<file path="src/rtl/lsu_pkg.sv">
// Shared definitions for the load/store unit: funct3 codes, FSM encoding and
// the legality check applied to every access before it reaches the bus.
package lsu_pkg;

  localparam logic [2:0] F3_B  = 3'b000;
  localparam logic [2:0] F3_H  = 3'b001;
  localparam logic [2:0] F3_W  = 3'b010;
  localparam logic [2:0] F3_BU = 3'b100;
  localparam logic [2:0] F3_HU = 3'b101;

  typedef enum logic [1:0] {
    LSU_IDLE = 2'd0,
    LSU_REQ  = 2'd1,
    LSU_RESP = 2'd2
  } lsu_state_e;

  // Unsupported width codes (including unsigned stores) and misalignment both fault.
  function automatic logic lsu_illegal(input logic       is_store,
                                       input logic [2:0] funct3,
                                       input logic [1:0] addr_lo);
    logic bad;
    case (funct3)
      F3_B:    bad = 1'b0;
      F3_H:    bad = addr_lo[0];
      F3_W:    bad = |addr_lo;
      F3_BU:   bad = is_store;
      F3_HU:   bad = is_store | addr_lo[0];
      default: bad = 1'b1;
    endcase
    return bad;
  endfunction

endpackage

</file>
<file path="src/rtl/lsu_align.sv">
// Byte-lane steering: store strobes/replicated data, load extraction with
// sign/zero extension, and the illegal-access flag.
module lsu_align
  import lsu_pkg::*;
(
  input  logic        is_store,
  input  logic [2:0]  funct3,
  input  logic [1:0]  addr_lo,
  input  logic [31:0] store_data,
  input  logic [31:0] rdata,
  output logic [3:0]  wstrb,
  output logic [31:0] wdata,
  output logic [31:0] load_ext,
  output logic        illegal
);

  logic [31:0] shifted;

  always_comb begin
    shifted  = rdata >> {addr_lo, 3'b000};
    wstrb    = 4'b0000;
    wdata    = store_data;
    load_ext = shifted;
    case (funct3)
      F3_B: begin
        wstrb    = 4'b0001 << addr_lo;
        wdata    = {4{store_data[7:0]}};
        load_ext = {{24{shifted[7]}}, shifted[7:0]};
      end
      F3_H: begin
        wstrb    = 4'b0011 << addr_lo;
        wdata    = {2{store_data[15:0]}};
        load_ext = {{16{shifted[15]}}, shifted[15:0]};
      end
      F3_W: begin
        wstrb    = 4'b1111;
        load_ext = rdata;
      end
      F3_BU:   load_ext = {24'b0, shifted[7:0]};
      F3_HU:   load_ext = {16'b0, shifted[15:0]};
      default: ;
    endcase
    if (!is_store) wstrb = 4'b0000;
    illegal = lsu_illegal(is_store, funct3, addr_lo);
  end

endmodule

</file>
<file path="src/rtl/load_store_unit.sv">
// Memory-access stage: one req/ack bus transaction per start pulse, with
// fault reporting for illegal accesses and bus timeouts.
//
// state    | meaning
// LSU_IDLE | waiting for start; access checked on the start cycle
// LSU_REQ  | bus_req held until bus_ack or timeout
// LSU_RESP | one-cycle done pulse, fault valid
module load_store_unit
  import lsu_pkg::*;
#(
  parameter int unsigned TIMEOUT_CYCLES = 255,
  parameter int unsigned CNT_W          = 8
) (
  input  logic        clk,
  input  logic        reset,
  input  logic        start,
  input  logic        is_store,
  input  logic [2:0]  funct3,
  input  logic [31:0] addr,
  input  logic [31:0] store_data,
  output logic [31:0] load_data,
  output logic        busy,
  output logic        done,
  output logic        fault,
  output logic        bus_req,
  output logic        bus_we,
  output logic [31:0] bus_addr,
  output logic [3:0]  bus_wstrb,
  output logic [31:0] bus_wdata,
  input  logic        bus_ack,
  input  logic [31:0] bus_rdata
);

  localparam logic [CNT_W-1:0] CNT_LAST = CNT_W'(TIMEOUT_CYCLES - 1);

  lsu_state_e       state_q, state_d;
  logic             is_store_q, fault_q;
  logic [2:0]       f3_q;
  logic [1:0]       lo_q;
  logic [3:0]       wstrb_q;
  logic [CNT_W-1:0] cnt_q;

  logic        in_idle, timed_out;
  logic [3:0]  a_wstrb;
  logic [31:0] a_wdata, a_load;
  logic        a_illegal;

  assign in_idle   = (state_q == LSU_IDLE);
  assign timed_out = (TIMEOUT_CYCLES != 0) && (cnt_q == CNT_LAST) && !bus_ack;

  // Live inputs are decoded on the start cycle; captured fields during the access.
  lsu_align u_align (
    .is_store   (in_idle ? is_store   : is_store_q),
    .funct3     (in_idle ? funct3     : f3_q),
    .addr_lo    (in_idle ? addr[1:0]  : lo_q),
    .store_data (store_data),
    .rdata      (bus_rdata),
    .wstrb      (a_wstrb),
    .wdata      (a_wdata),
    .load_ext   (a_load),
    .illegal    (a_illegal)
  );

  always_ff @(posedge clk) begin
    if (!reset) state_q <= LSU_IDLE;
    else        state_q <= state_d;
  end

  always_comb begin
    state_d = state_q;
    case (state_q)
      LSU_IDLE: if (start) state_d = a_illegal ? LSU_RESP : LSU_REQ;
      LSU_REQ:  if (bus_ack || timed_out) state_d = LSU_RESP;
      LSU_RESP: state_d = LSU_IDLE;
      default:  state_d = LSU_IDLE;
    endcase
  end

  always_comb begin
    busy      = 1'b0;
    done      = 1'b0;
    fault     = 1'b0;
    bus_req   = 1'b0;
    bus_we    = 1'b0;
    bus_wstrb = 4'b0000;
    if (reset) begin
      case (state_q)
        LSU_REQ: begin
          busy      = 1'b1;
          bus_req   = 1'b1;
          bus_we    = is_store_q;
          bus_wstrb = wstrb_q;
        end
        LSU_RESP: begin
          busy  = 1'b1;
          done  = 1'b1;
          fault = fault_q;
        end
        default: ;
      endcase
    end
  end

  always_ff @(posedge clk) begin
    if (!reset) begin
      is_store_q <= 1'b0;
      fault_q    <= 1'b0;
      f3_q       <= 3'b000;
      lo_q       <= 2'b00;
      wstrb_q    <= 4'b0000;
      cnt_q      <= '0;
      load_data  <= 32'h0;
      bus_addr   <= 32'h0;
      bus_wdata  <= 32'h0;
    end else begin
      case (state_q)
        LSU_IDLE: if (start) begin
          is_store_q <= is_store;
          f3_q       <= funct3;
          lo_q       <= addr[1:0];
          fault_q    <= a_illegal;
          cnt_q      <= '0;
          if (!a_illegal) begin
            bus_addr <= {addr[31:2], 2'b00};
            wstrb_q  <= a_wstrb;
            if (is_store) bus_wdata <= a_wdata;
          end
        end
        LSU_REQ: begin
          if (bus_ack) begin
            fault_q <= 1'b0;
            if (!is_store_q) load_data <= a_load;
          end else if (timed_out) begin
            fault_q <= 1'b1;
          end else if (TIMEOUT_CYCLES != 0) begin
            cnt_q <= cnt_q + 1'b1;
          end
        end
        default: ;
      endcase
    end
  end

endmodule

</file>
<file path="config.mk">
export PLATFORM = asap7
export DESIGN_NAME = load_store_unit
export DESIGN_NICKNAME = d
export VERILOG_FILES = /design/src/rtl/lsu_pkg.sv /design/src/rtl/lsu_align.sv /design/src/rtl/load_store_unit.sv
export SDC_FILE = /design/constraint.sdc
export NUM_CORES = 1
export LEC_CHECK = 0
export BUFFER_PORTS_ARGS = -buffer_cell BUFx2_ASAP7_75t_R
export CORE_MARGIN = 0.5
export CORE_UTILIZATION = 40
export CORNER = WC
export CTS_BUF_LIST = BUFx4_ASAP7_75t_R BUFx8_ASAP7_75t_R BUFx16f_ASAP7_75t_R
export DETAILED_ROUTE_END_ITERATION = 12
export PLACE_DENSITY = 0.66
export SLEW_MARGIN = 25
export SYNTH_ARGS = -nofsm -noshare
export SYNTH_HDL_FRONTEND = slang
export SYNTH_HIERARCHICAL = 1
export SYNTH_MINIMUM_KEEP_SIZE = 0
export SYNTH_SLANG_ARGS = --single-unit
</file>
<file path="constraint.sdc">
# times in ps, capacitances in fF
create_clock -name clk -period 723 [get_ports clk]
set_input_delay 72.3 -clock clk [delete_from_list [all_inputs] [get_ports clk]]
set_output_delay 72.3 -clock clk [all_outputs]
set_load 1 [all_outputs]
</file>
# Word level (Yosys, flattened, before mapping)
# Index checks and enable logic that the tools add are counted.
[word_totals]
wordCells = 76
in_bits = 104
register_bits = 115
[op_classes]
n_bitwise = 3
add_sub_neg = 1
muxes = 32
n_eq_ne = 12
n_reduce_logical = 15
shifts = 3
[op_table]
columns = ["cell", "count"]
rows = [
  ["one-hot mux 32 bit (5 select lines)", 1],
  ["one-hot mux 32 bit (2 select lines)", 1],
  ["right shift 32 x 5 -> 32 bit", 1],
  ["2-to-1 mux 8 bit", 3],
  ["one-hot mux 8 bit (2 select lines)", 1],
  ["2-to-1 mux 1 bit", 14],
  ["2-to-1 mux 4 bit", 3],
  ["one-hot mux 4 bit (3 select lines)", 1],
  ["AND reduction 3 bit", 3],
  ["adder 8 x 1 -> 8 bit (second input constant)", 1],
  ["equality test 8 bit (second input constant)", 1],
  ["2-to-1 mux 2 bit", 4],
  ["inequality test 2 bit (second input constant)", 4],
  ["AND reduction 4 bit", 2],
  ["equality test 3 bit (second input constant)", 2],
  ["one-hot mux 1 bit (5 select lines)", 1],
  ["one-hot mux 2 bit (2 select lines)", 1],
  ["AND reduction 2 bit", 2],
  ["OR reduction 2 bit", 2],
  ["left shift 1 x 2 -> 4 bit (first input constant)", 1],
  ["left shift 2 x 2 -> 4 bit (first input constant)", 1],
  ["equality test 3 x 1 -> 1 bit (second input constant)", 1],
  ["equality test 3 x 2 -> 1 bit (second input constant)", 1],
  ["zero test 3 bit", 1],
  ["other kinds (12)", 13],
]

# Depth between registers and ports, before layout
# Gate-level depths: netlist of the first run.
[logic_depth]
depth_word = 7
depth_mapped = 15
mapped_depth_nobuf = 9

# Hierarchy
# Netlist of the first run, hierarchy kept.
[by_module_without_submodules]
columns = ["module", "area_each_um2", "seq_area_each_um2", "n_inst", "cells_per_inst"]
rows = [
  ["load_store_unit", 82.231, 33.534, 1, 663],
  ["lsu_align", 24.261, 0.000, 1, 247],
]

# Least setup slack after synthesis of the first run
# Ideal clock, no wire load.
[synth_path]
kind = "reg-to-reg"
start = "register state_q[0]"
end = "register bus_wdata[2]"
period_less_slack_ps = 713.3
t_arrival_ps = 705.4
path_buffers = 7
setup_ps = 7.9
path_stages_with_launch = 16
setup_slack_ps = 9.7
path_cell_list = "DFFHQNx1 BUFx6f NAND2x1 BUFx2 NAND2x1 OA21x2 BUFx3 BUFx2 AO22x1 OA21x2 BUFx2 OR3x2 BUFx6f OR2x2 OA211x2 BUFx6f"
[synth_between]
elab_chain_len = 6
word_cells_on_any_way = 14
classes_between = "eq/ne (4); mux (4); bitwise (2); reduce/logical (4)"
[synth_rtl]
columns = ["item", "line", "source"]
rows = [
  ["from (decl)", "load_store_unit.sv:36", "lsu_state_e state_q, state_d;"],
  ["from (signal assigned)", "load_store_unit.sv:66", "else state_q <= state_d;"],
  ["zero test 2 bit *", "load_store_unit.sv:48", "assign in_idle = (state_q == LSU_IDLE);"],
  ["2-to-1 mux 3 bit, or another cell as far along", "load_store_unit.sv:54", ".funct3 (in_idle ? funct3 : f3_q),"],
  ["equality test 3 bit, or another cell as far along", "lsu_pkg.sv:22", "case (funct3)"],
  ["one-hot mux 1 bit (5 select lines) *", "lsu_pkg.sv:22", ""],
  ["via a_illegal", "load_store_unit.sv:46", "logic a_illegal;"],
  ["NOT 1 bit (no line) *", "--", ""],
  ["AND reduction 4 bit (no line) *", "--", ""],
  ["to (signal assigned)", "load_store_unit.sv:126", "if (is_store) bus_wdata <= a_wdata;"],
  ["to (decl)", "load_store_unit.sv:29", "output logic [31:0] bus_wdata,"],
]
# Mark *: on every way through the listed nets, which the timed path passes. The rest lies on a longest branch.
# A chain may end at the register's enable or synchronous reset.

# Final worst setup path of the first run
[layout_path]
start = "register state_q[1]"
end = "register load_data[19]"
[layout_between]
elab_chain_len = 4
word_cells_on_any_way = 12
classes_between = "eq/ne (5); shift (1); mux (3); reduce/logical (3)"
[layout_rtl]
columns = ["item", "line", "source"]
rows = [
  ["zero test 2 bit *", "load_store_unit.sv:48", ""],
  ["2-to-1 mux 2 bit / 2-to-1 mux 3 bit (equally long branches)", "load_store_unit.sv:55, load_store_unit.sv:54", ""],
  ["right shift 32 x 5 -> 32 bit, or another cell as far along", "lsu_align.sv:20", "shifted = rdata >> {addr_lo, 3'b000};"],
  ["one-hot mux 32 bit (5 select lines) *", "lsu_align.sv:24", "case (funct3)"],
  ["via a_load[19]", "load_store_unit.sv:45", "logic [31:0] a_wdata, a_load;"],
  ["to (signal assigned)", "load_store_unit.sv:132", "if (!is_store_q) load_data <= a_load;"],
  ["to (decl)", "load_store_unit.sv:21", "output logic [31:0] load_data,"],
]
# Marked as above.

==> out/metrics.yaml, run 1 <==
run_status: "finished clean"
wirelength_um: 2350
detailedRoute.firstIterationViolations: 324
p_leak_nw: 1640
ys_types: 37
final_layout_size_suffix_gt1_frac: 0.541
cts-htree-levels: 4
max-slew-margin-rel: 0.330
synth-main-ff-cell: "DFFHQNx1"
multi_input_gate_area_sq_um: 50.0
global_route.usage.total: 0.0935
crit_fanout: 16
filler_cells_inserted: 1395
area.growth.synth_to_final_pct: 12.8
max_freq_ghz: 1.54
mostFrequentLayoutCell: "BUFx2"
ys_seq_area_frac: 0.315
period_needed_ps: 648
worst-setup-path-type: "register to register"
worstSkewPairLatency_ps: 158
timing.critical_path.from_type: "register"
grt_pass1_wl_um: 3590
antenna_violating_nets_post_route: 0
clk_pin_slew_ps: 21
die-area_sq_um: 300
maxCapViolCount: 0
tns_ps: 0
final.setup.worst_slack_ps: 74.9
cts_setup_buffers: 0
synth-seq-cells: 115
layout_worst_path_cycle_share: 0.896
synth_area_per_cell_sq_um: 0.117
finalClockSkew_ps: 10.9
cts_buffer_depth: 2
ys_async_sr_fraction: 0
routedWlPerCell_um: 2.04
gp_congestion: 0.550
syn_inst: 910
dp_worst_setup_slack_ps: 38.8
post-dp-hpwl_um: 1660
viasPerCell: 6.99
floorplan.die.height_um: 17.3
irDropWorstVdd_uv: 2910
hold_path.class: "input port to register"
maxSlewViolCount: 0
crit_required_ps: 853
port_buffer_cells: 206
final_nets: 1122
clock-root-buffer: "BUFx4"
crit_path_top_delay_cell: "AOI21x1"
row_count: 60
grt_max_degree: 73
cts_sinks: 115
hold_viol: 0
design.portCount: 209
grt_overflow_total: 0
fp.coreArea_sq_um: 263
pwr_density_cell_mw_per_mm2: 7630
diodes: 0
worstMarginPinSlew_ps: 214
arrival_ps: 778
tritoncts: "built"
cp_slowest_stage_delay_ps: 87
drt_pass1_iterations: 4
worstPathCellList: "NAND2x1 > OA21x2 > BUFx2 > INVx1 > OR3x1 > AOI21x1 > OR3x2 > OA211x2"
setup_violations: 0
cts_made_buffers: 17
worstSetupEndpointType: "register"
post_synth_instance_area_sq_um: 106
initial_core_utilization: 0.404
critPathTopFamily: "compound AO/OA/AOI/OAI gates"
yosysWarningCount: 33
routed_via_count: 8050
commonest_cells_after_routing_fill_and_taps_aside: "BUFx2 (264), INVx1 (120), OA211x2 (117), DFFHQNx1 (115), AO21x1 (63)"
wp_buf_inv: 2
grt_setup_unrepaired: "no"
post-route-drc-count: 0
die_width_um: 17.3
register_area_sq_um: 33.5
first_global_vias: 7393
postLayoutCoreUtil: 0.456
==> tightest hold or removal path, stage by stage <==
cell,delay (ps)
BUFx2,26
AO221x1,39
OA211x2,47
==> repair_timing <==
item,4_1_cts,5_1_grt
gates resized for setup,0,0
endpoints found under the hold margin,45,2
hold buffers,50,2
==> cells in the mapped netlist (8+ instances only) <==
| cell | instances | area [sq um] |
|---|---|---|
| AO221x1 | 9 | 1.31 |
| DFFHQNx1 | 115 | 33.5 |
| BUFx3 | 45 | 3.94 |
| OR3x2 | 17 | 1.74 |
| BUFx6f | 41 | 5.98 |
| AO21x1 | 63 | 5.51 |
| NOR2x1 | 13 | 1.14 |
| AND3x1 | 19 | 1.66 |
| INVx1 | 120 | 5.25 |
| OA21x2 | 21 | 2.14 |
| OR2x2 | 43 | 3.76 |
| NAND2x1 | 53 | 4.64 |
| AND2x2 | 47 | 4.11 |
| AO32x1 | 8 | 0.933 |
| OR3x1 | 40 | 3.50 |
| BUFx2 | 90 | 6.56 |
| AO22x1 | 8 | 1.05 |
| OA211x2 | 117 | 13.6 |
==> layout make-up <==
class / count / share of cell area
Tap cell: 120 / 0.0291
Timing Repair Buffer: 269 / 0.165
Multi-Input combinational cell: 491 / 0.417
Tie cell: 2 / 0.000728
Sequential cell: 115 / 0.279
Clock inverter: 10 / 0.00947
Inverter: 122 / 0.0448
Clock buffer: 22 / 0.0557
==> flip-flops by register name (all words and copies together) (netlist names) <==
| signal | count |
|---|---|
| cnt_q | 8 |
| is_store_q | 1 |
| f3_q | 3 |
| wstrb_q | 4 |
| bus_addr | 30 |
| bus_wdata | 32 |
| fault_q | 1 |
| load_data | 32 |
| lo_q | 2 |
| state_q | 2 |
==> power by group <==
group | switching [mW] | internal (mW)
clock network | 0.0807 | 0.166
logic | 0.212 | 0.222
registers | 0.0148 | 0.220
total | 0.307 | 0.608
==> metrics by stage <==
stage	total power [mW]	instance area (sq um)	cells	hold slack, ps
floorplan	0.674	107	911	112
global placement	0.665	108	1065	113
detailed placement	0.666	108	1065	113
CTS	0.916	120	1147	1.34
global route	0.950	120	1151	1.15
finish	0.917	120	1151	8.84
==> final timing paths <==
| check | depth (start not counted) | startpoint | slack, ps | end |
|---|---|---|---|---|
| worst max-delay path | 8 | state_q[1] | 75 | load_data[19] |
| worst min-delay path | 3 | bus_rdata[12] | 9 | load_data[12] |
| worst max register to register | 8 | state_q[1] | 75 | load_data[19] |
| worst min register to register | 2 | bus_wdata[4] | 114 | bus_wdata[4] |
==> kinds of logic after synthesis <==
family	Yosys count	synth area share
buf+inv	303	0.215
compound gates	240	0.254
other cells	1	0.000411
simple gates	251	0.215
flops	115	0.315
==> layer usage <==
metal  share of wire  track usage  routed length, um
M7                 0            0                  0
M6                 0            0                  0
M5             0.043       0.0318                102
M4             0.089       0.0273                210
M3              0.45        0.172               1070
M2              0.41        0.230                968
(Power assumes the default switching activity.)
==> inputs of run 2 (changes only) <==
--- a/config.mk
+++ b/config.mk
@@ -6,6 +6,7 @@
 export NUM_CORES = 1
 export LEC_CHECK = 0
 export BUFFER_PORTS_ARGS = -buffer_cell BUFx2_ASAP7_75t_R
+export CORE_ASPECT_RATIO = 0.6
 export CORE_MARGIN = 0.5
 export CORE_UTILIZATION = 40
 export CORNER = WC
==> constraint.sdc (replaced) <==
# times in ps, capacitances in fF
create_clock -name clk -period 723 [get_ports clk]
set_input_delay 36.15 -clock clk [delete_from_list [all_inputs] [get_ports clk]]
set_output_delay 36.15 -clock clk [all_outputs]
set_load 1 [all_outputs]
==> out/metrics.yaml, run 2 (synthesis gave the netlist of run 1 again) <==
design.portCount: 209  # unchanged
layout_top_registers: "bus_wdata x32, load_data x32, bus_addr x30"
antenna_violating_nets_post_route: 0  # unchanged
tns_ps: 0  # unchanged
grt_use_m2: 0.262  # +0.0322
global_route.usage.total: 0.104  # +0.0106
post-dp-hpwl_um: 1740  # +4.9%
reg2reg_setup_slack_ps: 43  # -32 ps
commonest_cells_after_routing_fill_and_taps_aside: "BUFx2 (449), INVx1 (120), OA211x2 (117), DFFHQNx1 (115), AO21x1 (63)"
fp.coreArea_sq_um: 261  # -0.92%
r2r-end: "load_data[9]"
run_status: "finished clean"
final_layout_size_suffix_gt1_frac: 0.611  # +0.0695
clk_pin_slew_ps: 21  # about the same
viasPerCell: 6.94  # -0.77%
p_leak_nw: 1820  # +11%
max-slew-margin-rel: 0.304  # -0.0261
proportion_of_power_drawn_by_the_clock_network: 0.251  # -0.018
m4_demand_to_capacity_share_in_global_routing: 0.0414  # +0.0142
maxCapViolCount: 0  # unchanged
worstSetupEndpointType: "register"
grt_pass1_wl_um: 3950  # +10%
hold_path.class: "input port to register"
post-route-drc-count: 0  # unchanged
cts_sinks: 115  # unchanged
grt_overflow_total: 0  # unchanged
final.setup.worst_slack_ps: 43.1  # -31.8 ps
drt_pass1_iterations: 4  # unchanged
placedInstanceArea_sq_um: 108  # -0.58%
wirelength_um: 2620  # +12%
cp.depth: 8  # unchanged
row_count: 46  # -23%
worstSkewPairLatency_ps: 171  # +13 ps
crit_start: "state_q[1]"
dp_worst_setup_slack_ps: 90.5  # +51.7 ps
period_needed_ps: 680  # +31.8 ps
die_width_um: 22.1  # +27%
grt-busiest-layer: "M2"
r2r_start: "state_q[1]"
crit_path_top_delay_cell: "OA21x2"
cts_made_buffers: 17  # unchanged
arrival_ps: 817  # +39 ps
floorplan.die.height_um: 13.6  # -21%
max_freq_ghz: 1.47  # -4.7%
wp_buf_inv: 2  # unchanged
layout_worst_path_cycle_share: 0.940  # +0.0440
cts-htree-levels: 4  # unchanged
irDropWorstVdd_uv: 2560  # -12%
p_comb_frac: 0.499  # +0.025
setup_violations: 0  # unchanged
timing.reg2reg.worst_path_depth: 8  # unchanged
die-area_sq_um: 301  # +0.36%
hold_viol: 0  # unchanged
diodes: 0  # unchanged
finalClockSkew_ps: 30.5  # +19.7 ps
crit_required_ps: 860  # +8 ps
internal-power_uw: 626  # +3.0%
critPathTopFamily: "compound AO/OA/AOI/OAI gates"
detailedRoute.firstIterationViolations: 266  # -18%
area.growth.synth_to_final_pct: 24.0
tritoncts: "built"
crit_fanout: 20  # +4
power.share.sequential: 0.250  # -0.007
p_sw_uw: 314  # +2.2%
clock-root-buffer: "BUFx4"
gr-usage-m3: 0.174  # +0.00177
holdCritStartpoint: "reset"
grt_max_degree: 68  # -6.8%
post-layout-total-power_uw: 942  # +2.8%
pwr_density_cell_mw_per_mm2: 7130  # -6.5%
power_switching_share: 0.333  # -0.00175
initial_core_utilization: 0.408  # +0.00375
crit_end: "load_data[9]"
worstPathCellList: "NAND2x1 > OA21x2 > INVx1 > AOI21x1 > AOI211x1 > AO221x1 > BUFx2 > OA211x2"
mostFrequentLayoutCell: "BUFx2"
worstMarginPinSlew_ps: 223  # +8.34 ps
cp_slowest_stage_delay_ps: 103  # +16 ps
maxSlewViolCount: 0  # unchanged
worst-setup-path-type: "register to register"
routed_via_count: 9071  # +13%
timing.critical_path.from_type: "register"
grt_setup_unrepaired: "no"
final_nets: 1306  # +16%
first_global_vias: 8264  # +12%
finished_cell_area_sq_um: 132  # +9.9%
cts_buffer_depth: 2  # unchanged
gp_congestion: 0.589  # +7.0%
routedWlPerCell_um: 2.01  # -1.7%
port_buffer_cells: 206  # unchanged
post_cts.resized_instances: 0  # unchanged
run 2: cell types whose count changed in the layout (fill, tap and decap cells not counted):
cell,before,now
BUFx5,1,0
BUFx4,1,4
INVx3,4,6
BUFx2,264,449
BUFx8,1,3
INVx6,2,0
INVx2,2,3
INVx5,3,0
BUFx16f,20,18
CKINVDCx5p33,1,0
run 2: final cells by class:
class                           instances  area (sq um)
Clock buffer                           25          6.71
Clock inverter                          7         0.481
Fill cell                            1364           129
Inverter                              122          5.38
Multi-Input combinational cell        491          50.0
Sequential cell                       115          33.5
Tap cell                               92          2.68
Tie cell                                2        0.0875
Timing Repair Buffer                  453          33.1
run 2: how the worst min path moves through the flow:
stage,end,cells past startpoint
global route,cnt_q[7],4
global placement,lo_q[1],2
detailed placement,f3_q[1],2
finish,cnt_q[7],4
floorplan,cnt_q[1],2
CTS,load_data[17],4
run 2: timing repair:
item                                   CTS  global route
hold buffers                           204            32
setup buffers                            0             0
endpoints found under the hold margin  102            32
run 2: routing by layer:
metal	vias up	routed length [um]
M3	641	1120
M4	164	299
M1	3543	-
M6	0	0
M7	-	0
M5	0	111
M2	4723	1090
run 2: worst reg2reg max path, stage by stage (launching register included):
cell and delay [ps]:
DFFHQNx1 85, NAND2x1 86, OA21x2 103, INVx1 88, AOI21x1 52, AOI211x1 88
AO221x1 67, BUFx2 31, OA211x2 48
run 2: power by group through the flow:
stage               sequential (mW)  combinational [mW]  clock [mW]
CTS                           0.236               0.463       0.237
global route                  0.238               0.493       0.245
detailed placement            0.241               0.429           0
global placement              0.241               0.428           0
floorplan                     0.239               0.435           0
finish                        0.236               0.470       0.236
run 2: per-stage QoR:
step	hold WS [ps]	cells	util
after floorplan	75.5	911	-
after global placement	95.1	1039	0.413
after detailed placement	95.3	1039	0.413
after CTS	0.189	1275	0.497
after global routing	0.696	1307	0.506
final	0.693	1307	0.506
==> inputs of run 3 (changes only) <==
--- a/config.mk
+++ b/config.mk
@@ -5,6 +5,7 @@
 export SDC_FILE = /design/constraint.sdc
 export NUM_CORES = 1
 export LEC_CHECK = 0
+export ABC_AREA = 1
 export BUFFER_PORTS_ARGS = -buffer_cell BUFx2_ASAP7_75t_R
 export CORE_ASPECT_RATIO = 0.6
 export CORE_MARGIN = 0.5
@@ -12,7 +13,7 @@
 export CORNER = WC
 export CTS_BUF_LIST = BUFx4_ASAP7_75t_R BUFx8_ASAP7_75t_R BUFx16f_ASAP7_75t_R
 export DETAILED_ROUTE_END_ITERATION = 12
-export PLACE_DENSITY = 0.66
+export PLACE_DENSITY = 0.67
 export SLEW_MARGIN = 25
 export SYNTH_ARGS = -nofsm -noshare
 export SYNTH_HDL_FRONTEND = slang
==> out/metrics.yaml, run 3 <==
maxCapViolCount: 0  # unchanged
grt_setup_unrepaired: "yes"
worstSetupEndpointType: "register"
routed_via_count: 9420  # +3.8%
port_buffer_cells: 206  # unchanged
fp.coreArea_sq_um: 251  # -3.7%
timing.critical_path.from_type: "register"
commonest_cells_after_routing_fill_and_taps_aside: "BUFx2 (554), INVx1 (139), DFFHQNx1 (115), OA21x2 (73), AOI21x1 (70)"
r2r-end: "bus_addr[27]"
place_inst: 1100  # +5.9%
syn_inst: 853  # -6.3%
row_count: 45  # -2.2%
tritoncts: "built"
crit_fanout: 32  # +60%
holdCritStartpoint: "bus_rdata[31]"
p_leak_nw: 1960  # +7.6%
grt_max_degree: 65  # -4.4%
grt_use_m2: 0.286  # +0.0234
area.growth.synth_to_final_pct: 43.0
post-route-drc-count: 0  # unchanged
wirelength_um: 2750  # +4.8%
grt_pass1_wl_um: 4030  # +1.9%
netlist.area_leader.share: 0.325  # +0.0101
m4_demand_to_capacity_share_in_global_routing: 0.0360  # -0.00546
timing.reg2reg.worst_path_depth: 11  # +3
multi_input_gate_area_sq_um: 56.3  # +12%
cts_buffer_depth: 2  # unchanged
hold_path.class: "input port to register"
global_route.usage.total: 0.107  # +0.00334
initial_core_utilization: 0.411  # +0.00238
antenna_violating_nets_post_route: 0  # unchanged
max-slew-margin-rel: 0.325  # +0.0211
final_nets: 1473  # +13%
worstSkewPairLatency_ps: 158  # -13 ps
finished_cell_area_sq_um: 148  # +12%
max_freq_ghz: 1.44  # -2.3%
reg2reg_setup_slack_ps: 27  # -16 ps
run_status: "finished, violations left"
grt-busiest-layer: "M2"
worst-setup-path-type: "register to register"
design.portCount: 209  # unchanged
detailedRoute.firstIterationViolations: 138  # -48%
diodes: 0  # unchanged
cts-htree-levels: 4  # unchanged
die_width_um: 21.7  # -1.5%
layout_top_registers: "bus_wdata x32, load_data x32, bus_addr x30"
yosysTopAreaCell: "DFFHQNx1"
clock-root-buffer: "BUFx4"
routedWlPerCell_um: 1.87  # -6.7%
post_synth_main_area_contributors: "DFFHQNx1 (33%), AOI21x1 (7.9%), OA21x2 (7.2%), OAI21x1 (6.9%), AOI211x1 (6.4%)"
layout_worst_path_cycle_share: 0.963  # +0.0226
placedInstanceArea_sq_um: 116  # +7.8%
hold_viol: 1  # +1
ys_async_sr_fraction: 0  # unchanged
irDropWorstVdd_uv: 1870  # -27%
fin_hold_ws_ps: -0.253  # -0.946 ps
ys_seq_area_frac: 0.325  # +0.0101
floorplan.die.height_um: 13.4  # -1.5%
worstMarginPinSlew_ps: 216  # -6.76 ps
first_global_vias: 8238  # -0.31%
synth-main-ff-cell: "DFFHQNx1"
gr-usage-m3: 0.177  # +0.00302
viasPerCell: 6.42  # -7.5%
grt_overflow_total: 0  # unchanged
filler_cells_inserted: 1255  # -8.0%
gp_congestion: 0.527  # -11%
r2r_start: "state_q[0]"
final_layout_size_suffix_gt1_frac: 0.537  # -0.0740
post_synth_instance_area_sq_um: 103  # -3.1%
hold_end: "load_data[31]"
period_needed_ps: 696  # +16.3 ps
synth-seq-cells: 115  # unchanged
mostFrequentLayoutCell: "BUFx2"
post-dp-hpwl_um: 1760  # +1.1%
setup_violations: 0  # unchanged
pwr_density_cell_mw_per_mm2: 4370  # -39%
ys_types: 32  # -14%
finalClockSkew_ps: 11.9  # -18.6 ps
crit_required_ps: 853  # -8 ps
ys_top_cells_by_count: "INVx1 (141), DFFHQNx1 (115), OA21x2 (73)"
die-area_sq_um: 292  # -2.9%
hold_path_depth: 7  # +3
drt_pass1_iterations: 4  # unchanged
register_area_sq_um: 33.5  # unchanged
violated_checks: "hold timing"
instances_no_fill: 1467  # +12%
maxSlewViolCount: 0  # unchanged
cts_made_buffers: 17  # unchanged
yosysWarningCount: 33  # unchanged
cts_sinks: 115  # unchanged
synth_most_common_cell: "INVx1"
post-layout-total-power_uw: 645  # -32%
synth_area_per_cell_sq_um: 0.121  # +3.4%
clk_pin_slew_ps: 20  # about the same
arrival_ps: 826  # +9 ps
-- run 3: logic make-up (layout without fill, tap and decap cells) --
family	Yosys count	count (layout)	share of synthesized area
AND/OR/NAND/NOR	232	232	0.216
AO/OA/AOI/OAI	288	288	0.327
other	1	2	0.000424
buffers and inverters	216	739	0.129
flip-flops	115	115	0.325
XOR/XNOR	1	1	0.00155
-- run 3: how the worst max path moves through the flow --
stage | start | to | slack (ps) | cells past startpoint
2_1_floorplan | state_q[1] | bus_wdata[0] | 75 | 14
3_3_place_gp | state_q[0] | bus_addr[19] | 31 | 11
3_5_place_dp | state_q[0] | bus_addr[18] | 19 | 11
4_1_cts | state_q[1] | bus_wdata[21] | 4 | 13
5_1_grt | state_q[0] | bus_wdata[2] | -0.8 | 13
6_report | state_q[0] | bus_addr[27] | 27 | 11
-- run 3: cell type report --
| class | count | share of cell area |
|---|---|---|
| clock buffer | 20 | 0.0381 |
| sequential | 115 | 0.227 |
| timing repair buffer | 567 | 0.287 |
| inverter | 145 | 0.0442 |
| tie | 2 | 0.000593 |
| multi-input combinational | 521 | 0.382 |
| clock inverter | 7 | 0.00316 |
| tap | 90 | 0.0178 |
-- run 3: report_power, final --
part           switching [mW]  internal [mW]
clock network          0.0686          0.137
registers             0.00871          0.181
logic                   0.131          0.117
-- run 3: stage by stage --
step	setup WS (ps)	utilization	setup TNS (ps)
2_1_floorplan	75.0	-	0
3_3_place_gp	30.7	0.460	0
3_5_place_dp	18.5	0.462	0
4_1_cts	4.08	0.552	0
5_1_grt	-0.807	0.587	-0.807
6_report	26.7	0.587	0
-- run 3: timing repair --
item / CTS / global route
resized for setup: 0 / 4
endpoints found under the hold margin: 111 / 68
hold buffers: 228 / 109
endpoints found under the setup margin: 0 / 70
setup buffers: 0 / 1
-- run 3: worst max-delay path: stages (launching register included) --
cell and delay [ps]:
DFFHQNx1 104, AND2x2 48, INVx1 29, AO21x2 63, NOR2x1 36, NAND2x2 32
OA21x2 46, INVx1 20, AND3x1 70, BUFx2 107, OA21x2 67, OA21x2 34
-- run 3: routing by layer --
layer  vias to the layer above  wire length [um]
M3                         620              1210
M5                           0                87
M6                           0                 0
M4                         124               273
M7                           -                 0
M1                        3783                 -
M2                        4893              1170
